File: src/rtl/pixel_unpacker.sv
// Merges one 32-bit word per colour channel into eight 12-bit RGB pixels,
// using two ping-pong banks so one word set can load while the other drains.
module pixel_unpacker (
    input  logic        clk,
    input  logic        rst_,
    input  logic        enable,
    input  logic        rb_rts_pb,
    input  logic [31:0] rb_data,
    output logic        pb_rtr_rb,
    input  logic        gb_rts_pb,
    input  logic [31:0] gb_data,
    output logic        pb_rtr_gb,
    input  logic        bb_rts_pb,
    input  logic [31:0] bb_data,
    output logic        pb_rtr_bb,
    output logic        pb_rts_cb,
    output logic [11:0] pb_data,
    input  logic        cb_rtr_pb
);

    localparam int unsigned WORD_W = 32;
    localparam int unsigned NIB_W  = 4;
    localparam int unsigned IDX_W  = 3;
    localparam int unsigned FLAG_W = 3;

    // Per-bank storage; loaded bits are {R, G, B}
    logic [1:0][WORD_W-1:0] r_word;
    logic [1:0][WORD_W-1:0] g_word;
    logic [1:0][WORD_W-1:0] b_word;
    logic [1:0][FLAG_W-1:0] loaded;
    logic [1:0][FLAG_W-1:0] loaded_nxt;

    logic             fill_ptr;
    logic             drain_ptr;
    logic [IDX_W-1:0] pix_idx;

    logic [FLAG_W-1:0] fill_flags;
    logic [FLAG_W-1:0] fill_flags_nxt;
    logic [FLAG_W-1:0] load_xfer;
    logic              fill_done;
    logic              out_xfer;
    logic              last_pix;
    logic [4:0]        nib_lsb;

    // Upstream handshakes: a channel is accepted while its slot in the fill bank is empty
    always_comb begin
        fill_flags     = loaded[fill_ptr];
        pb_rtr_rb      = enable & ~fill_flags[2];
        pb_rtr_gb      = enable & ~fill_flags[1];
        pb_rtr_bb      = enable & ~fill_flags[0];
        load_xfer      = {rb_rts_pb & pb_rtr_rb, gb_rts_pb & pb_rtr_gb, bb_rts_pb & pb_rtr_bb};
        fill_flags_nxt = fill_flags | load_xfer;
        fill_done      = (|load_xfer) && (fill_flags_nxt == 3'b111);
    end

    // Downstream side: pixel 0 lives in the top nibble of each word
    always_comb begin
        pb_rts_cb = enable & (&loaded[drain_ptr]);
        out_xfer  = pb_rts_cb & cb_rtr_pb;
        last_pix  = out_xfer && (pix_idx == 3'd7);
        nib_lsb   = {~pix_idx, 2'b00};
        pb_data   = {r_word[drain_ptr][nib_lsb +: NIB_W],
                     g_word[drain_ptr][nib_lsb +: NIB_W],
                     b_word[drain_ptr][nib_lsb +: NIB_W]};
    end

    // A full fill bank takes no loads, so clearing the drain bank last is safe when both pointers match
    always_comb begin
        loaded_nxt           = loaded;
        loaded_nxt[fill_ptr] = fill_flags_nxt;
        if (last_pix) begin
            loaded_nxt[drain_ptr] = 3'b000;
        end
    end

    always_ff @(posedge clk or negedge rst_) begin
        if (!rst_) begin
            r_word    <= '0;
            g_word    <= '0;
            b_word    <= '0;
            loaded    <= '0;
            fill_ptr  <= 1'b0;
            drain_ptr <= 1'b0;
            pix_idx   <= '0;
        end else begin
            loaded <= loaded_nxt;
            if (load_xfer[2]) r_word[fill_ptr] <= rb_data;
            if (load_xfer[1]) g_word[fill_ptr] <= gb_data;
            if (load_xfer[0]) b_word[fill_ptr] <= bb_data;
            if (fill_done) fill_ptr <= ~fill_ptr;
            if (out_xfer) pix_idx <= pix_idx + IDX_W'(1);
            if (last_pix) drain_ptr <= ~drain_ptr;
        end
    end

endmodule

File: config.mk
export PLATFORM = ihp-sg13g2
export DESIGN_NAME = pixel_unpacker
export DESIGN_NICKNAME = d
export VERILOG_FILES = /design/src/rtl/pixel_unpacker.sv
export SDC_FILE = /design/constraint.sdc
export NUM_CORES = 1
export LEC_CHECK = 0
export BUFFER_PORTS_ARGS = -buffer_cell sg13g2_buf_1
export CAP_MARGIN = 10
export CORE_MARGIN = 22
export CORE_UTILIZATION = 55
export DETAILED_ROUTE_END_ITERATION = 7
export HOLD_SLACK_MARGIN = 0.12
export PLACE_DENSITY = 0.78
export SLEW_MARGIN = 10
export SYNTH_ARGS = -nofsm -noshare
export SYNTH_HDL_FRONTEND = slang
export SYNTH_SLANG_ARGS = --single-unit
File: constraint.sdc
create_clock -name clk -period 1.1 [get_ports clk]
set_input_delay 0.055 -clock clk [delete_from_list [all_inputs] [get_ports clk]]
set_output_delay 0.055 -clock clk [all_outputs]
set_load 0.05 [all_outputs]
### After elaboration in Yosys (flattened, before gate mapping)

Index checks and enable logic that the tools add are counted.

| storage, ports and cells | value |
|---|---|
| output and inout port bits | 16 |
| flip-flop bits (word level) | 203 |
| word-level logic and storage cells | 65 |
| input bits | 103 |

| operators by class | value |
|---|---|
| add/subtract/negate cells | 1 |
| reductions and logical operators | 6 |
| $lt $le $gt $ge | 4 |
| mux-type cells | 21 |
| equal/unequal tests | 2 |
| shift operators | 3 |
| bitwise logic cells | 17 |

Operators by type and width:

| operator | count |
|---|---|
| $mux W32 | 7 |
| $bwmux W64 | 3 |
| $shiftx A32 B6 Y4 | 3 |
| $demux W32 S1 | 1 |
| $mux W3 | 6 |
| $and A1 B1 Y1 | 8 |
| $and A6 B6 Y6 | 1 |
| $bwmux W6 | 1 |
| $demux W3 S1 | 2 |
| $eq A3 B3 Y1 const B | 2 |
| $mux W6 | 1 |
| $not A6 Y6 | 1 |
| $not A1 Y1 | 5 |
| $logic_and A1 B1 Y1 | 4 |
| $lt A1 B2 Y1 const B | 2 |
| $add A3 B1 Y3 const B | 1 |
| $not A3 Y3 | 1 |
| $or A3 B3 Y3 | 1 |
| $reduce_and A3 Y1 | 1 |
| $reduce_or A3 Y1 | 1 |
| $ge A1 B1 Y1 const B | 2 |

### Depth between registers and ports, before layout

Gate-level depths: netlist of the first run.

| depth | value |
|---|---|
| depth after elaboration | 9 |
| mapped depth | 8 |
| mapped depth without buffers | 5 |

### Least setup slack after synthesis of the first run

OpenSTA, ideal clock, no wires.

| timing | value |
|---|---|
| path type | register to output |
| start point | reg pix_idx[1] |
| end point | out pb_data[5] |
| buffers on the path | 3 |
| cell stages (with the launch flop) | 9 |
| data arrival time | 1.300 ns |
| setup slack | -0.255 ns |
| required time | 1.045 ns |
| cell sequence | dfrbpq_1 buf_8 and2_1 buf_4 buf_4 a22oi_1 and2_1 or2_1 a221oi_1 |

| on the way | value |
|---|---|
| longest elaborated chain between the ends | 2 |

RTL lines:

| item | line | text |
|---|---|---|
| start, declared | 35 | `logic [IDX_W-1:0] pix_idx;` |
| start signal, assigned | 91 | `if (out_xfer) pix_idx <= pix_idx + IDX_W'(1);` |
| $not A3 Y3 | 61 | `nib_lsb = {~pix_idx, 2'b00};` |
| $shiftx A32 B6 Y4 | 63 | `g_word[drain_ptr][nib_lsb +: NIB_W],` |
| end, declared | 17 | `output logic [11:0] pb_data,` |

Every way passes these cells.

### Worst setup path in the final report of the first run

| timing | value |
|---|---|
| start point | reg drain_ptr |
| end point | out pb_data[8] |

| on the way | value |
|---|---|
| longest elaborated chain between the ends | 3 |

RTL lines:

| item | line | text |
|---|---|---|
| start, declared | 34 | `logic drain_ptr;` |
| start signal, assigned | 92 | `if (last_pix) drain_ptr <= ~drain_ptr;` |
| $mux W32 (implied by the code) (2 in a row) | 62 | `pb_data = {r_word[drain_ptr][nib_lsb +: NIB_W],` |
| $shiftx A32 B6 Y4 | 62 |  |

Every way passes these cells. The select of a mux whose other input is x is not followed.

==> run summary, run 1 <==
LAYOUT
------------------------------------------------------------------------------------------------------
Share of layout cells above drive strength 1 ............................................        16.5%
Final core utilization ..................................................................        73.0%
Growth of design area from synthesis to finish ..........................................        31.9%
Diode count .............................................................................            0
Number of standard cells in the layout, taps in and fillers out .........................         1022
Post-layout instance area ...............................................................    23100 um2
Post-layout nets ........................................................................         1124
Fill cell instance count of the final layout ............................................         1195
Top library cells by usage in the layout, fill and taps aside ........................... 239 x sg13g2_mux2_1, 199 x sg13g2_dfrbpq_1, 164 x sg13g2_buf_1, 101 x sg13g2_dlygate4sd3_1, 60 x sg13g2_buf_8
Most common cell after layout, fill and taps aside ...................................... sg13g2_mux2_1

TIMING
------------------------------------------------------------------------------------------------------
Post-route setup TNS ....................................................................     -5.32 ns
Max-slew violation count ................................................................            0
Maximum operating frequency .............................................................    0.651 GHz
Final Hold Slack ........................................................................     0.143 ns
Unrepaired setup endpoints after global routing .........................................          yes
Final critical path time including I/O delays and setup .................................      1.54 ns
Pins over their fanout limit ............................................................            0
Slew at the pin with the worst max-slew slack ...........................................     0.235 ns
Final number of setup-violating endpoints ...............................................           21
Ratio of final minimum period to clock period ...........................................         140%
Setup clock skew after layout ...........................................................   0.00575 ns
PnR worst setup slack ...................................................................    -0.436 ns
Final Hold Vio Count ....................................................................            0
Worst slew margin relative to its limit .................................................        90.6%

ROUTING
------------------------------------------------------------------------------------------------------
Remaining number of nets flagged by the antenna check after routing .....................            0
Routed Metal2 length ....................................................................     19100 um
Total wire length after detailed routing ................................................     34700 um
DRC violations left .....................................................................            0
Average wire per standard cell ..........................................................      33.9 um
Via count of the routed design ..........................................................         6568
Metal4 wire len .........................................................................       849 um
Routed length on Metal3 .................................................................     14700 um
Number of iterations in the first detailed-routing pass .................................            4
First DRT Iteration DRCs ................................................................          302
Vias per inst ...........................................................................         6.43

LOGIC SYNTHESIS
------------------------------------------------------------------------------------------------------
Synth cell types ........................................................................           31
Yosys top cell by area .................................................................. sg13g2_dfrbpq_1
Number of cells produced by synthesis ...................................................          665
Total standard cell area after synthesis ................................................    17500 um2
Leading post-synthesis cells by cell area ............................................... sg13g2_dfrbpq_1 57%, sg13g2_mux2_1 25%, sg13g2_mux4_1 5.4%
Share of the synthesized area in the top cell type ......................................        56.8%
Net Count, Synth ........................................................................          768
Number of synthesized register bits .....................................................          203
Sequential element share of the synthesized area ........................................        56.8%
Synthesis warning total .................................................................            1
Syn avg cell area .......................................................................     26.3 um2

WORST SETUP PATH
------------------------------------------------------------------------------------------------------
Setup slack, reg-to-reg .................................................................     -0.07 ns
Arrival time worst endpoint .............................................................      1.48 ns
Biggest fanout along the worst timing path ..............................................            8
Worst reg2reg path startpoint ........................................................... drain_ptr$_DFFE_PN0P_
Data required time at the worst endpoint ................................................      1.04 ns
CP Launch Type ..........................................................................         flop
R2R Path End ............................................................................ pix_idx[0]$_DFFE_PN0P_
Setup crit end kind .....................................................................  output port
Worst Setup Path Type ...................................................................      reg2out
Worst-case reg-to-reg path depth ........................................................            8

POWER
------------------------------------------------------------------------------------------------------
Power after layout ......................................................................      33.8 mW
Power per cell area .....................................................................  1460 nW/um2
Worst ir drop on vdd ....................................................................      14.0 mV
Static Leak .............................................................................       777 nW

PLACE
------------------------------------------------------------------------------------------------------
Port bufs ...............................................................................          118
Number of cells after detailed placement ................................................          869
DP Area .................................................................................    19400 um2
Detail Placement HPWL ...................................................................     26100 um
Routability congestion estimate from global placement ...................................        0.533
Post-Place Setup Slack ..................................................................    -0.167 ns

DIE
------------------------------------------------------------------------------------------------------
Tap cell count ..........................................................................            0
Placement Rows ..........................................................................           47
Die outline area ........................................................................    49500 um2
Die Span Y ..............................................................................       222 um
X dimension of the die ..................................................................       222 um
Total I/O pin count .....................................................................          119
Total core area .........................................................................    31600 um2
Initial standard-cell utilization of the core ...........................................        55.3%

GRT
------------------------------------------------------------------------------------------------------
Vias in the first global route ..........................................................         7256
All-layer global routing usage ..........................................................        9.23%
Largest net degree at the start of global routing .......................................            9
Number of antenna violations at the first check in global routing .......................            0
Congestion Overflow GR ..................................................................            0
Global-route wire length before repair ..................................................     52900 um

WORST HOLD PATH
------------------------------------------------------------------------------------------------------
Hold-critical path depth ................................................................            4
Worst min path class ....................................................................       in2reg
Hold EP ................................................................................. fill_ptr$_DFFE_PN0P_
Hold Path Origin ........................................................................    gb_rts_pb

CLOCK NETWORK
------------------------------------------------------------------------------------------------------
Clock transition at the register clock pins on the worst setup and hold paths after CTS .      0.03 ns
Clock tree from TritonCTS ...............................................................        built
Root buffer selected by CTS ............................................................. sg13g2_buf_8
Deepest clock path buffer count .........................................................            3
Clock Sink Count ........................................................................          203
Clock latency at the later pin of the worst-skew pair ...................................      0.30 ns
Number of buffers added by the clock tree synthesis step ................................           31
H-tree Lvls .............................................................................            2

STATUS
------------------------------------------------------------------------------------------------------
Failing checks .......................................................................... setup timing
Result of the run ....................................................................... finished with violations

JOB
------------------------------------------------------------------------------------------------------
Number of maximum-capacitance violations ................................................            0

[kinds of logic (layout without fill, tap and decap cells)]
logic type | after synthesis | after routing | synth area share [%]
multiplexers | 266 | 266 | 30.4
flip-flops | 203 | 203 | 56.8
AND/OR/NAND/NOR | 81 | 81 | 4.10
buffers and inverters | 67 | 424 | 5.26
AO/OA/AOI/OAI | 44 | 44 | 3.09
XOR/XNOR | 4 | 4 | 0.332
[per-layer routing]
metal / track usage [%] / up-vias / share of wire [%]
Metal2: 24.1 / 3099 / 55
Metal3: 13.9 / 128 / 42
Metal1: - / 3341 / -
Metal5: 0 / - / 0
Metal4: 0.136 / 0 / 2.5
[state kept, by name (all words and copies together), names as in the netlist]
signal and count:
b_word 64, g_word 64, r_word 64, loaded 6, pix_idx 3, drain_ptr 1, fill_ptr 1
[critical path, stage by stage (launching register included)]
cell             delay, ns
sg13g2_dfrbpq_2       0.22
sg13g2_buf_16         0.10
sg13g2_buf_2          0.12
sg13g2_mux2_1         0.18
sg13g2_a221oi_1       0.19
sg13g2_or2_1          0.13
sg13g2_a221oi_1       0.10
sg13g2_buf_8          0.13
[worst max-delay path by stage]
stage / to / slack [ns] / from / cells after the start
floorplan: pb_data[10] / -0.25 / pix_idx[1]$_DFFE_PN0P_ / 8
global placement: pb_data[6] / -0.18 / pix_idx[1]$_DFFE_PN0P_ / 7
detailed placement: pb_data[6] / -0.17 / pix_idx[1]$_DFFE_PN0P_ / 7
CTS: pb_data[6] / -0.43 / drain_ptr$_DFFE_PN0P_ / 8
global route: pb_data[8] / -0.52 / drain_ptr$_DFFE_PN0P_ / 8
finish: pb_data[8] / -0.44 / drain_ptr$_DFFE_PN0P_ / 7
[where the power goes]
part	internal (mW)	switching [mW]
logic	6.63	4.43
registers	15.0	1.44
clock network	4.14	2.12
total	25.8	7.99
[synth_stat cells, drive strengths merged]
| cell | count |
|---|---|
| nor2 | 19 |
| nand2b | 1 |
| nand4 | 1 |
| a221oi | 22 |
| or3 | 1 |
| a21oi | 4 |
| and4 | 1 |
| xor2 | 1 |
| buf | 52 |
| mux2 | 241 |
| or2 | 12 |
| nand3 | 3 |
| xnor2 | 3 |
| mux4 | 25 |
| nor3 | 8 |
| nor2b | 13 |
| dfrbpq | 203 |
| a22oi | 12 |
| inv | 15 |
| nor4 | 2 |
| nand2 | 7 |
| o21ai | 6 |
| and2 | 13 |
[area by class of cell]
| cell class | instances | area (um2) | share of cell area (%) |
|---|---|---|---|
| repair buffers | 375 | 4900 | 21.2 |
| clock buffers | 34 | 1430 | 6.21 |
| flip-flops and latches | 203 | 9950 | 43.1 |
| inverters | 15 | 83.5 | 0.361 |
| multi-input cells | 395 | 6720 | 29.1 |
[what timing repair did]
action | in CTS | in global routing
hold buffers | 101 | 0
cloned | 0 | 0
setup buffers | 12 | 8
pin swaps | 30 | 29
setup endpoints to repair | 79 | 122
endpoints found under the hold margin | 201 | 0
resized for setup | 42 | 23
Power figures use the tool's default switching activity.
==> inputs of run 2 (changes only) <==
- ABC_AREA: default -> 1
- HOLD_SLACK_MARGIN: 0.12 -> 0.08
==> run 2 against run 1 <==
Against the previous run:
- the run still ends with setup timing unresolved
- routed wire length grew 36%
- cell count is 58% higher
- fmax grew 4.5%
- largest cell class unchanged
- sequential cell count is the same
- total power up 7.3%
- sequential share of layout area is 5.9 points lower
- highest routed layer is now Metal5
- worst setup slack improved by 0.067 ns
- largest power group unchanged
- critical endpoint is now pb_data[5]
- clock skew up 0.0031 ns
- utilization grew 7.2 points
- via count rose by 54%
- die area is 5.2% higher
- worst hold slack got worse by 0.0025 ns
==> run summary, run 2 <==
GRT
------------------------------------------------------------------------------------------------------
Congestion Overflow GR ..................................................................            0
Vias in the first global route ..........................................................         9550
All-layer global routing usage ..........................................................        10.5%
Number of antenna violations at the first check in global routing .......................            0
Largest net degree at the start of global routing .......................................            9
Global-route wire length before repair ..................................................     64800 um

WORST SETUP PATH
------------------------------------------------------------------------------------------------------
CP Launch Type ..........................................................................         flop
Data required time at the worst endpoint ................................................      1.04 ns
Arrival time worst endpoint .............................................................      1.41 ns
Worst Setup Path Type ...................................................................      reg2out
Biggest fanout along the worst timing path ..............................................            7
Start point of the critical path ........................................................ drain_ptr$_DFFE_PN0P_
Worst reg2reg path startpoint ........................................................... fill_ptr$_DFFE_PN0P_
Setup crit end kind .....................................................................  output port

CLOCK NETWORK
------------------------------------------------------------------------------------------------------
Clock transition at the register clock pins on the worst setup and hold paths after CTS .      0.03 ns
Number of buffers added by the clock tree synthesis step ................................           31
Deepest clock path buffer count .........................................................            3
Clock Sink Count ........................................................................          203
Clock tree from TritonCTS ...............................................................        built
H-tree Lvls .............................................................................            2
Clock latency at the later pin of the worst-skew pair ...................................      0.31 ns
Root buffer selected by CTS ............................................................. sg13g2_buf_8

DIE
------------------------------------------------------------------------------------------------------
Total I/O pin count .....................................................................          119
Die outline area ........................................................................    52000 um2
Placement Rows ..........................................................................           48
Initial standard-cell utilization of the core ...........................................        55.9%
Die Span Y ..............................................................................       228 um
Tap cell count ..........................................................................            0
X dimension of the die ..................................................................       228 um
Total core area .........................................................................    33400 um2

TIMING
------------------------------------------------------------------------------------------------------
Unrepaired setup endpoints after global routing .........................................          yes
Max-slew violation count ................................................................            0
PnR worst setup slack ...................................................................    -0.370 ns
Final Hold Vio Count ....................................................................            0
Final number of setup-violating endpoints ...............................................          179
Worst slew margin relative to its limit .................................................        90.1%
Slew at the pin with the worst max-slew slack ...........................................     0.249 ns
Pins over their fanout limit ............................................................            0
Maximum operating frequency .............................................................    0.680 GHz
Final critical path time including I/O delays and setup .................................      1.47 ns
Ratio of final minimum period to clock period ...........................................         134%
Setup clock skew after layout ...........................................................   0.00881 ns
Post-route setup TNS ....................................................................     -8.77 ns

ROUTING
------------------------------------------------------------------------------------------------------
DRC violations left .....................................................................            0
Remaining number of nets flagged by the antenna check after routing .....................            0
Via count of the routed design ..........................................................        10100
Metal4 wire len .........................................................................      3240 um
Routed Metal2 length ....................................................................     26000 um
Routed length on Metal3 .................................................................     17900 um
Vias per inst ...........................................................................         6.25
Number of iterations in the first detailed-routing pass .................................            4
Total wire length after detailed routing ................................................     47200 um
Average wire per standard cell ..........................................................      29.2 um
First DRT Iteration DRCs ................................................................          709

POWER
------------------------------------------------------------------------------------------------------
Power after layout ......................................................................      36.2 mW
Power per cell area .....................................................................  1350 nW/um2
Static Leak .............................................................................       731 nW
Worst ir drop on vdd ....................................................................      15.6 mV

LOGIC SYNTHESIS
------------------------------------------------------------------------------------------------------
Leading post-synthesis cells by cell area ............................................... sg13g2_dfrbpq_1 53%, sg13g2_o21ai_1 11%, sg13g2_nand2_1 8.0%
Most common cell in the synthesized netlist ............................................. sg13g2_o21ai_1
Syn avg cell area .......................................................................     15.5 um2
Sequential element share of the synthesized area ........................................        53.3%
Yosys top cell by area .................................................................. sg13g2_dfrbpq_1
Total standard cell area after synthesis ................................................    18600 um2
Share of the synthesized area in the top cell type ......................................        53.3%
Net Count, Synth ........................................................................         1305
Number of cells produced by synthesis ...................................................         1202
Synth Flop Type ......................................................................... sg13g2_dfrbpq_1
Top cells by count, synth ............................................................... 235 x sg13g2_o21ai_1, 206 x sg13g2_nand2_1, 203 x sg13g2_dfrbpq_1
Number of synthesized register bits .....................................................          203
Synthesis warning total .................................................................            1
Synth cell types ........................................................................           22

PLACE
------------------------------------------------------------------------------------------------------
Port bufs ...............................................................................          118
Routability congestion estimate from global placement ...................................        0.516
Detail Placement HPWL ...................................................................     29400 um
DP Area .................................................................................    20900 um2

LAYOUT
------------------------------------------------------------------------------------------------------
Share of layout cells above drive strength 1 ............................................        21.1%
Top library cells by usage in the layout, fill and taps aside ........................... 235 x sg13g2_o21ai_1, 198 x sg13g2_dfrbpq_1, 188 x sg13g2_buf_1, 148 x sg13g2_nand2_1, 145 x sg13g2_inv_1
Leading registers by flop count ......................................................... b_word: 64 flops, g_word: 64 flops, r_word: 64 flops
Growth of design area from synthesis to finish ..........................................        43.5%
Most common cell after layout, fill and taps aside ...................................... sg13g2_o21ai_1
Post-layout nets ........................................................................         1716
Post-layout instance area ...............................................................    26800 um2
Final core utilization ..................................................................        80.2%
Diode count .............................................................................            0
Fill cell instance count of the final layout ............................................         1104

STATUS
------------------------------------------------------------------------------------------------------
Failing checks .......................................................................... setup timing
Result of the run ....................................................................... finished with violations

JOB
------------------------------------------------------------------------------------------------------
Number of maximum-capacitance violations ................................................            0

WORST HOLD PATH
------------------------------------------------------------------------------------------------------
Hold Path Origin ........................................................................       enable
Worst min path class ....................................................................       in2reg

[run 2: changes by cell type in the layout (fill, tap and decap cells not counted), sizes merged, moves of 22 or more]
cell | previous run | this run
buf | 308 | 394
o21ai | 6 | 235
a221oi | 22 | 0
a21oi | 4 | 72
nand2 | 7 | 218
mux2 | 241 | 0
inv | 15 | 154
nor2 | 19 | 45
nand2b | 1 | 106
mux4 | 25 | 0
nand3 | 3 | 77
[run 2: power breakdown]
part	total, mW	switching [mW]	internal [mW]
registers	15.8	1.41	14.4
logic	14.1	7.04	7.01
clock network	6.34	2.20	4.14
total	36.2	10.6	25.6
[run 2: per-layer routing]
metal	vias to the layer above	share of wire, %	track usage (%)
Metal5	-	0.055	0
Metal4	8	6.9	0.298
Metal3	535	38	15.0
Metal2	4669	55	28.4
Metal1	4874	-	-
[run 2: critical path, cell delays in order (launching register included)]
cell	delay [ns]
sg13g2_dfrbpq_2	0.25
sg13g2_inv_8	0.06
sg13g2_buf_16	0.08
sg13g2_buf_8	0.08
sg13g2_buf_2	0.08
sg13g2_o21ai_1	0.15
sg13g2_a21oi_2	0.12
sg13g2_nor2_2	0.10
sg13g2_nor2_2	0.08
sg13g2_buf_8	0.10
[run 2: worst paths after layout]
path | end | slack (ns) | cells past startpoint
min reg2reg | r_word[10]$_DFFE_PN0P_ | 0.28 | 2
max in group asynchronous | r_word[58]$_DFFE_PN0P_ | 0.23 | 5
max | pb_data[5] | -0.37 | 9
min in group asynchronous | g_word[2]$_DFFE_PN0P_ | 0.42 | 3
min | pix_idx[0]$_DFFE_PN0P_ | 0.14 | 5
max reg2reg | r_word[43]$_DFFE_PN0P_ | -0.14 | 9
[run 2: cell families after synthesis]
group,synth area share (%)
AND/OR/NAND/NOR,19.8
flip-flops,53.3
AO/OA/AOI/OAI,15.1
XOR/XNOR,0.234
buffers and inverters,11.6
[run 2: final cells by class]
type	count	area, um2	share of cell area, %
Multi-Input combinational cell	765	6960	26.0
Clock buffer	34	1430	5.36
Timing Repair Buffer	458	7520	28.1
Sequential cell	203	9950	37.2
Inverter	154	887	3.32
[run 2: repair_timing]
item	4_1_cts	5_1_grt
gates resized for setup	97	199
hold buffers	98	0
setup buffers	24	26
endpoints found under the setup margin	124	207
pin swaps	31	65
endpoints found under the hold margin	199	0
[run 2: per-stage QoR]
stage | setup WS, ns | instances | hold WS, ns
global route | -0.452 | 1614 | 0.132
finish | -0.370 | 1614 | 0.141
global placement | -0.0418 | 1439 | 0.242
floorplan | -0.0281 | 1202 | 0.152
CTS | -0.294 | 1593 | 0.0922
detailed placement | -0.183 | 1440 | 0.244
==> inputs of run 3 (changes only) <==
- BUFFER_PORTS_ARGS: -buffer_cell sg13g2_buf_1 -> -buffer_cell sg13g2_buf_4
==> run 3 against run 2 <==
Against the previous run:
- the flow still finishes with violations (setup timing)
- worst hold slack gained 0.072 ns
- clock power hardly changed
- via count is 0.94% lower
- non-clock buffer count down 7
- total power decreased by 0.28%
- global-route usage down 0.088 points
- die area unchanged
- count of clock-buffer cells in the layout stayed put
==> run summary, run 3 (same netlist as run 2, synthesis figures left out) <==
CLOCK NETWORK
------------------------------------------------------------------------------------------------------
H-tree Lvls .............................................................................            2
Deepest clock path buffer count .........................................................            3
Root buffer selected by CTS ............................................................. sg13g2_buf_8
Clock latency at the later pin of the worst-skew pair ...................................      0.31 ns
Clock transition at the register clock pins on the worst setup and hold paths after CTS .      0.03 ns
Clock tree from TritonCTS ...............................................................        built
Number of buffers added by the clock tree synthesis step ................................           31
Clock Sink Count ........................................................................          203

LAYOUT
------------------------------------------------------------------------------------------------------
Post-layout nets ........................................................................         1709
Most common cell after layout, fill and taps aside ...................................... sg13g2_o21ai_1
Share of layout cells above drive strength 1 ............................................        28.7%
Diode count .............................................................................            0
Post-layout instance area ...............................................................    27400 um2
Fill cell instance count of the final layout ............................................         1053
Leading registers by flop count ......................................................... b_word: 64 flops, g_word: 64 flops, r_word: 64 flops
Final core utilization ..................................................................        82.0%
Number of standard cells in the layout, taps in and fillers out .........................         1607
Growth of design area from synthesis to finish ..........................................        46.7%
Top library cells by usage in the layout, fill and taps aside ........................... 235 x sg13g2_o21ai_1, 198 x sg13g2_dfrbpq_1, 153 x sg13g2_nand2_1, 144 x sg13g2_inv_1, 110 x sg13g2_buf_4

POWER
------------------------------------------------------------------------------------------------------
Worst ir drop on vdd ....................................................................      19.5 mV
Static Leak .............................................................................       711 nW
Power after layout ......................................................................      36.1 mW
Power per cell area .....................................................................  1320 nW/um2

ROUTING
------------------------------------------------------------------------------------------------------
First DRT Iteration DRCs ................................................................          633
Average wire per standard cell ..........................................................      29.0 um
Vias per inst ...........................................................................         6.22
Total wire length after detailed routing ................................................     46600 um
DRC violations left .....................................................................            0
Remaining number of nets flagged by the antenna check after routing .....................            0
Number of iterations in the first detailed-routing pass .................................            4
Via count of the routed design ..........................................................         9991

WORST SETUP PATH
------------------------------------------------------------------------------------------------------
Data required time at the worst endpoint ................................................      1.04 ns
Biggest fanout along the worst timing path ..............................................            6
Cell Chain, Critical Path ............................................................... buf_1 -> nand2_2 -> inv_4 -> a22oi_1 -> o21ai_1 -> nor3_2 -> buf_2 -> nor2_2 -> buf_8
Arrival time worst endpoint .............................................................      1.33 ns
Cell at the slowest stage of the critical path .......................................... sg13g2_dfrbpq_2
Setup crit end kind .....................................................................  output port
Biggest cell delay along the critical path ..............................................      0.21 ns
Worst Setup Path Type ...................................................................      reg2out
CP Launch Type ..........................................................................         flop

PLACE
------------------------------------------------------------------------------------------------------
Routability congestion estimate from global placement ...................................        0.515
Number of cells after detailed placement ................................................         1438
Detail Placement HPWL ...................................................................     29500 um
DP Area .................................................................................    21200 um2
Post-Place Setup Slack ..................................................................   -0.0785 ns
Port bufs ...............................................................................          118

GRT
------------------------------------------------------------------------------------------------------
All-layer global routing usage ..........................................................        10.5%
Metal2 global-route usage ...............................................................        27.6%
Metal3 global-route usage ...............................................................        15.6%
Global-route wire length before repair ..................................................     64500 um
Fraction of Metal4 tracks used by global routing ........................................      0.0511%
Largest net degree at the start of global routing .......................................            9
Vias in the first global route ..........................................................         9584
Number of antenna violations at the first check in global routing .......................            0
GRT busiest layer .......................................................................       Metal2
Congestion Overflow GR ..................................................................            0

TIMING
------------------------------------------------------------------------------------------------------
Maximum operating frequency .............................................................    0.721 GHz
Final Hold Vio Count ....................................................................            0
Ratio of final minimum period to clock period ...........................................         126%
Final critical path time including I/O delays and setup .................................      1.39 ns
Slew at the pin with the worst max-slew slack ...........................................     0.272 ns
Final number of setup-violating endpoints ...............................................          162
Setup clock skew after layout ...........................................................   0.00474 ns
Worst slew margin relative to its limit .................................................        89.1%
PnR worst setup slack ...................................................................    -0.287 ns
Pins over their fanout limit ............................................................            0
Unrepaired setup endpoints after global routing .........................................          yes
Max-slew violation count ................................................................            0

DIE
------------------------------------------------------------------------------------------------------
Placement Rows ..........................................................................           48
X dimension of the die ..................................................................       228 um
Total core area .........................................................................    33400 um2
Total I/O pin count .....................................................................          119
Initial standard-cell utilization of the core ...........................................        55.9%
Tap cell count ..........................................................................            0
Die outline area ........................................................................    52000 um2
Die Span Y ..............................................................................       228 um

STATUS
------------------------------------------------------------------------------------------------------
Failing checks .......................................................................... setup timing
Result of the run ....................................................................... finished with violations

JOB
------------------------------------------------------------------------------------------------------
Number of maximum-capacitance violations ................................................            0

WORST HOLD PATH
------------------------------------------------------------------------------------------------------
Worst min path class ....................................................................       in2reg

==> run 3: cell types whose count changed in the layout (fill, tap and decap cells not counted), moves of 3 or more <==
cell	change
sg13g2_a21oi_1	-19
sg13g2_buf_8	+5
sg13g2_buf_16	-8
sg13g2_nor2_2	+3
sg13g2_buf_1	-113
sg13g2_nand2_1	+5
sg13g2_a21oi_2	+19
sg13g2_nor2_1	-3
sg13g2_nand2_2	-5
sg13g2_buf_4	+105
==> run 3: stage by stage <==
| step | hold WS (ns) | setup TNS, ns |
|---|---|---|
| 2_1_floorplan | 0.152 | -1.67 |
| 3_3_place_gp | 0.246 | -0.0226 |
| 3_5_place_dp | 0.251 | -1.58 |
| 4_1_cts | 0.146 | -2.93 |
| 5_1_grt | 0.212 | -22.71 |
| 6_report | 0.213 | -8.15 |
==> run 3: final cells by class <==
type / count / area, um2 / share of cell area, %
Inverter: 154 / 875 / 3.20
Sequential cell: 203 / 9950 / 36.4
Multi-Input combinational cell: 765 / 7060 / 25.8
Timing Repair Buffer: 451 / 8030 / 29.4
Clock buffer: 34 / 1430 / 5.24
==> run 3: layer usage <==
metal | part of all wire [%] | wire [um]
Metal2 | 54 | 25300
Metal3 | 40 | 18500
Metal4 | 6.1 | 2820
Metal5 | 0 | 0
==> run 3: worst paths after layout <==
| path | startpoint | end | slack (ns) | cells after the start |
|---|---|---|---|---|
| min in group asynchronous | rst_ | g_word[12]$_DFFE_PN0P_ | 0.37 | 2 |
| min reg2reg | r_word[4]$_DFFE_PN0P_ | r_word[4]$_DFFE_PN0P_ | 0.28 | 2 |
| min | gb_rts_pb | g_word[63]$_DFFE_PN0P_ | 0.21 | 6 |
| max | pix_idx[0]$_DFFE_PN0P_ | pb_data[2] | -0.29 | 9 |
| max in group asynchronous | rst_ | r_word[54]$_DFFE_PN0P_ | 0.23 | 4 |
| max reg2reg | drain_ptr$_DFFE_PN0P_ | drain_ptr$_DFFE_PN0P_ | -0.15 | 9 |
==> run 3: power by group <==
part / switching (mW) / internal [mW] / total, mW
Combinational: 7.06 / 6.96 / 14.0
Clock: 2.18 / 4.14 / 6.32
Sequential: 1.35 / 14.4 / 15.8
Total: 10.6 / 25.5 / 36.1
==> run 3: timing repair <==
action                     in CTS  in global routing
setup endpoints to repair     127                192
setup buffers                   7                 30
hold buffers                  100                  0
gates resized for setup       102                262
hold endpoints to repair      198                  0
pin swaps                      36                 77
==> run 3: critical path: cells and delay by family (launching register included) <==
kind / cells / cell delay (ns)
buf+inv: 4 / 0.36
simple gates: 3 / 0.22
compound gates: 2 / 0.22
flops: 1 / 0.21
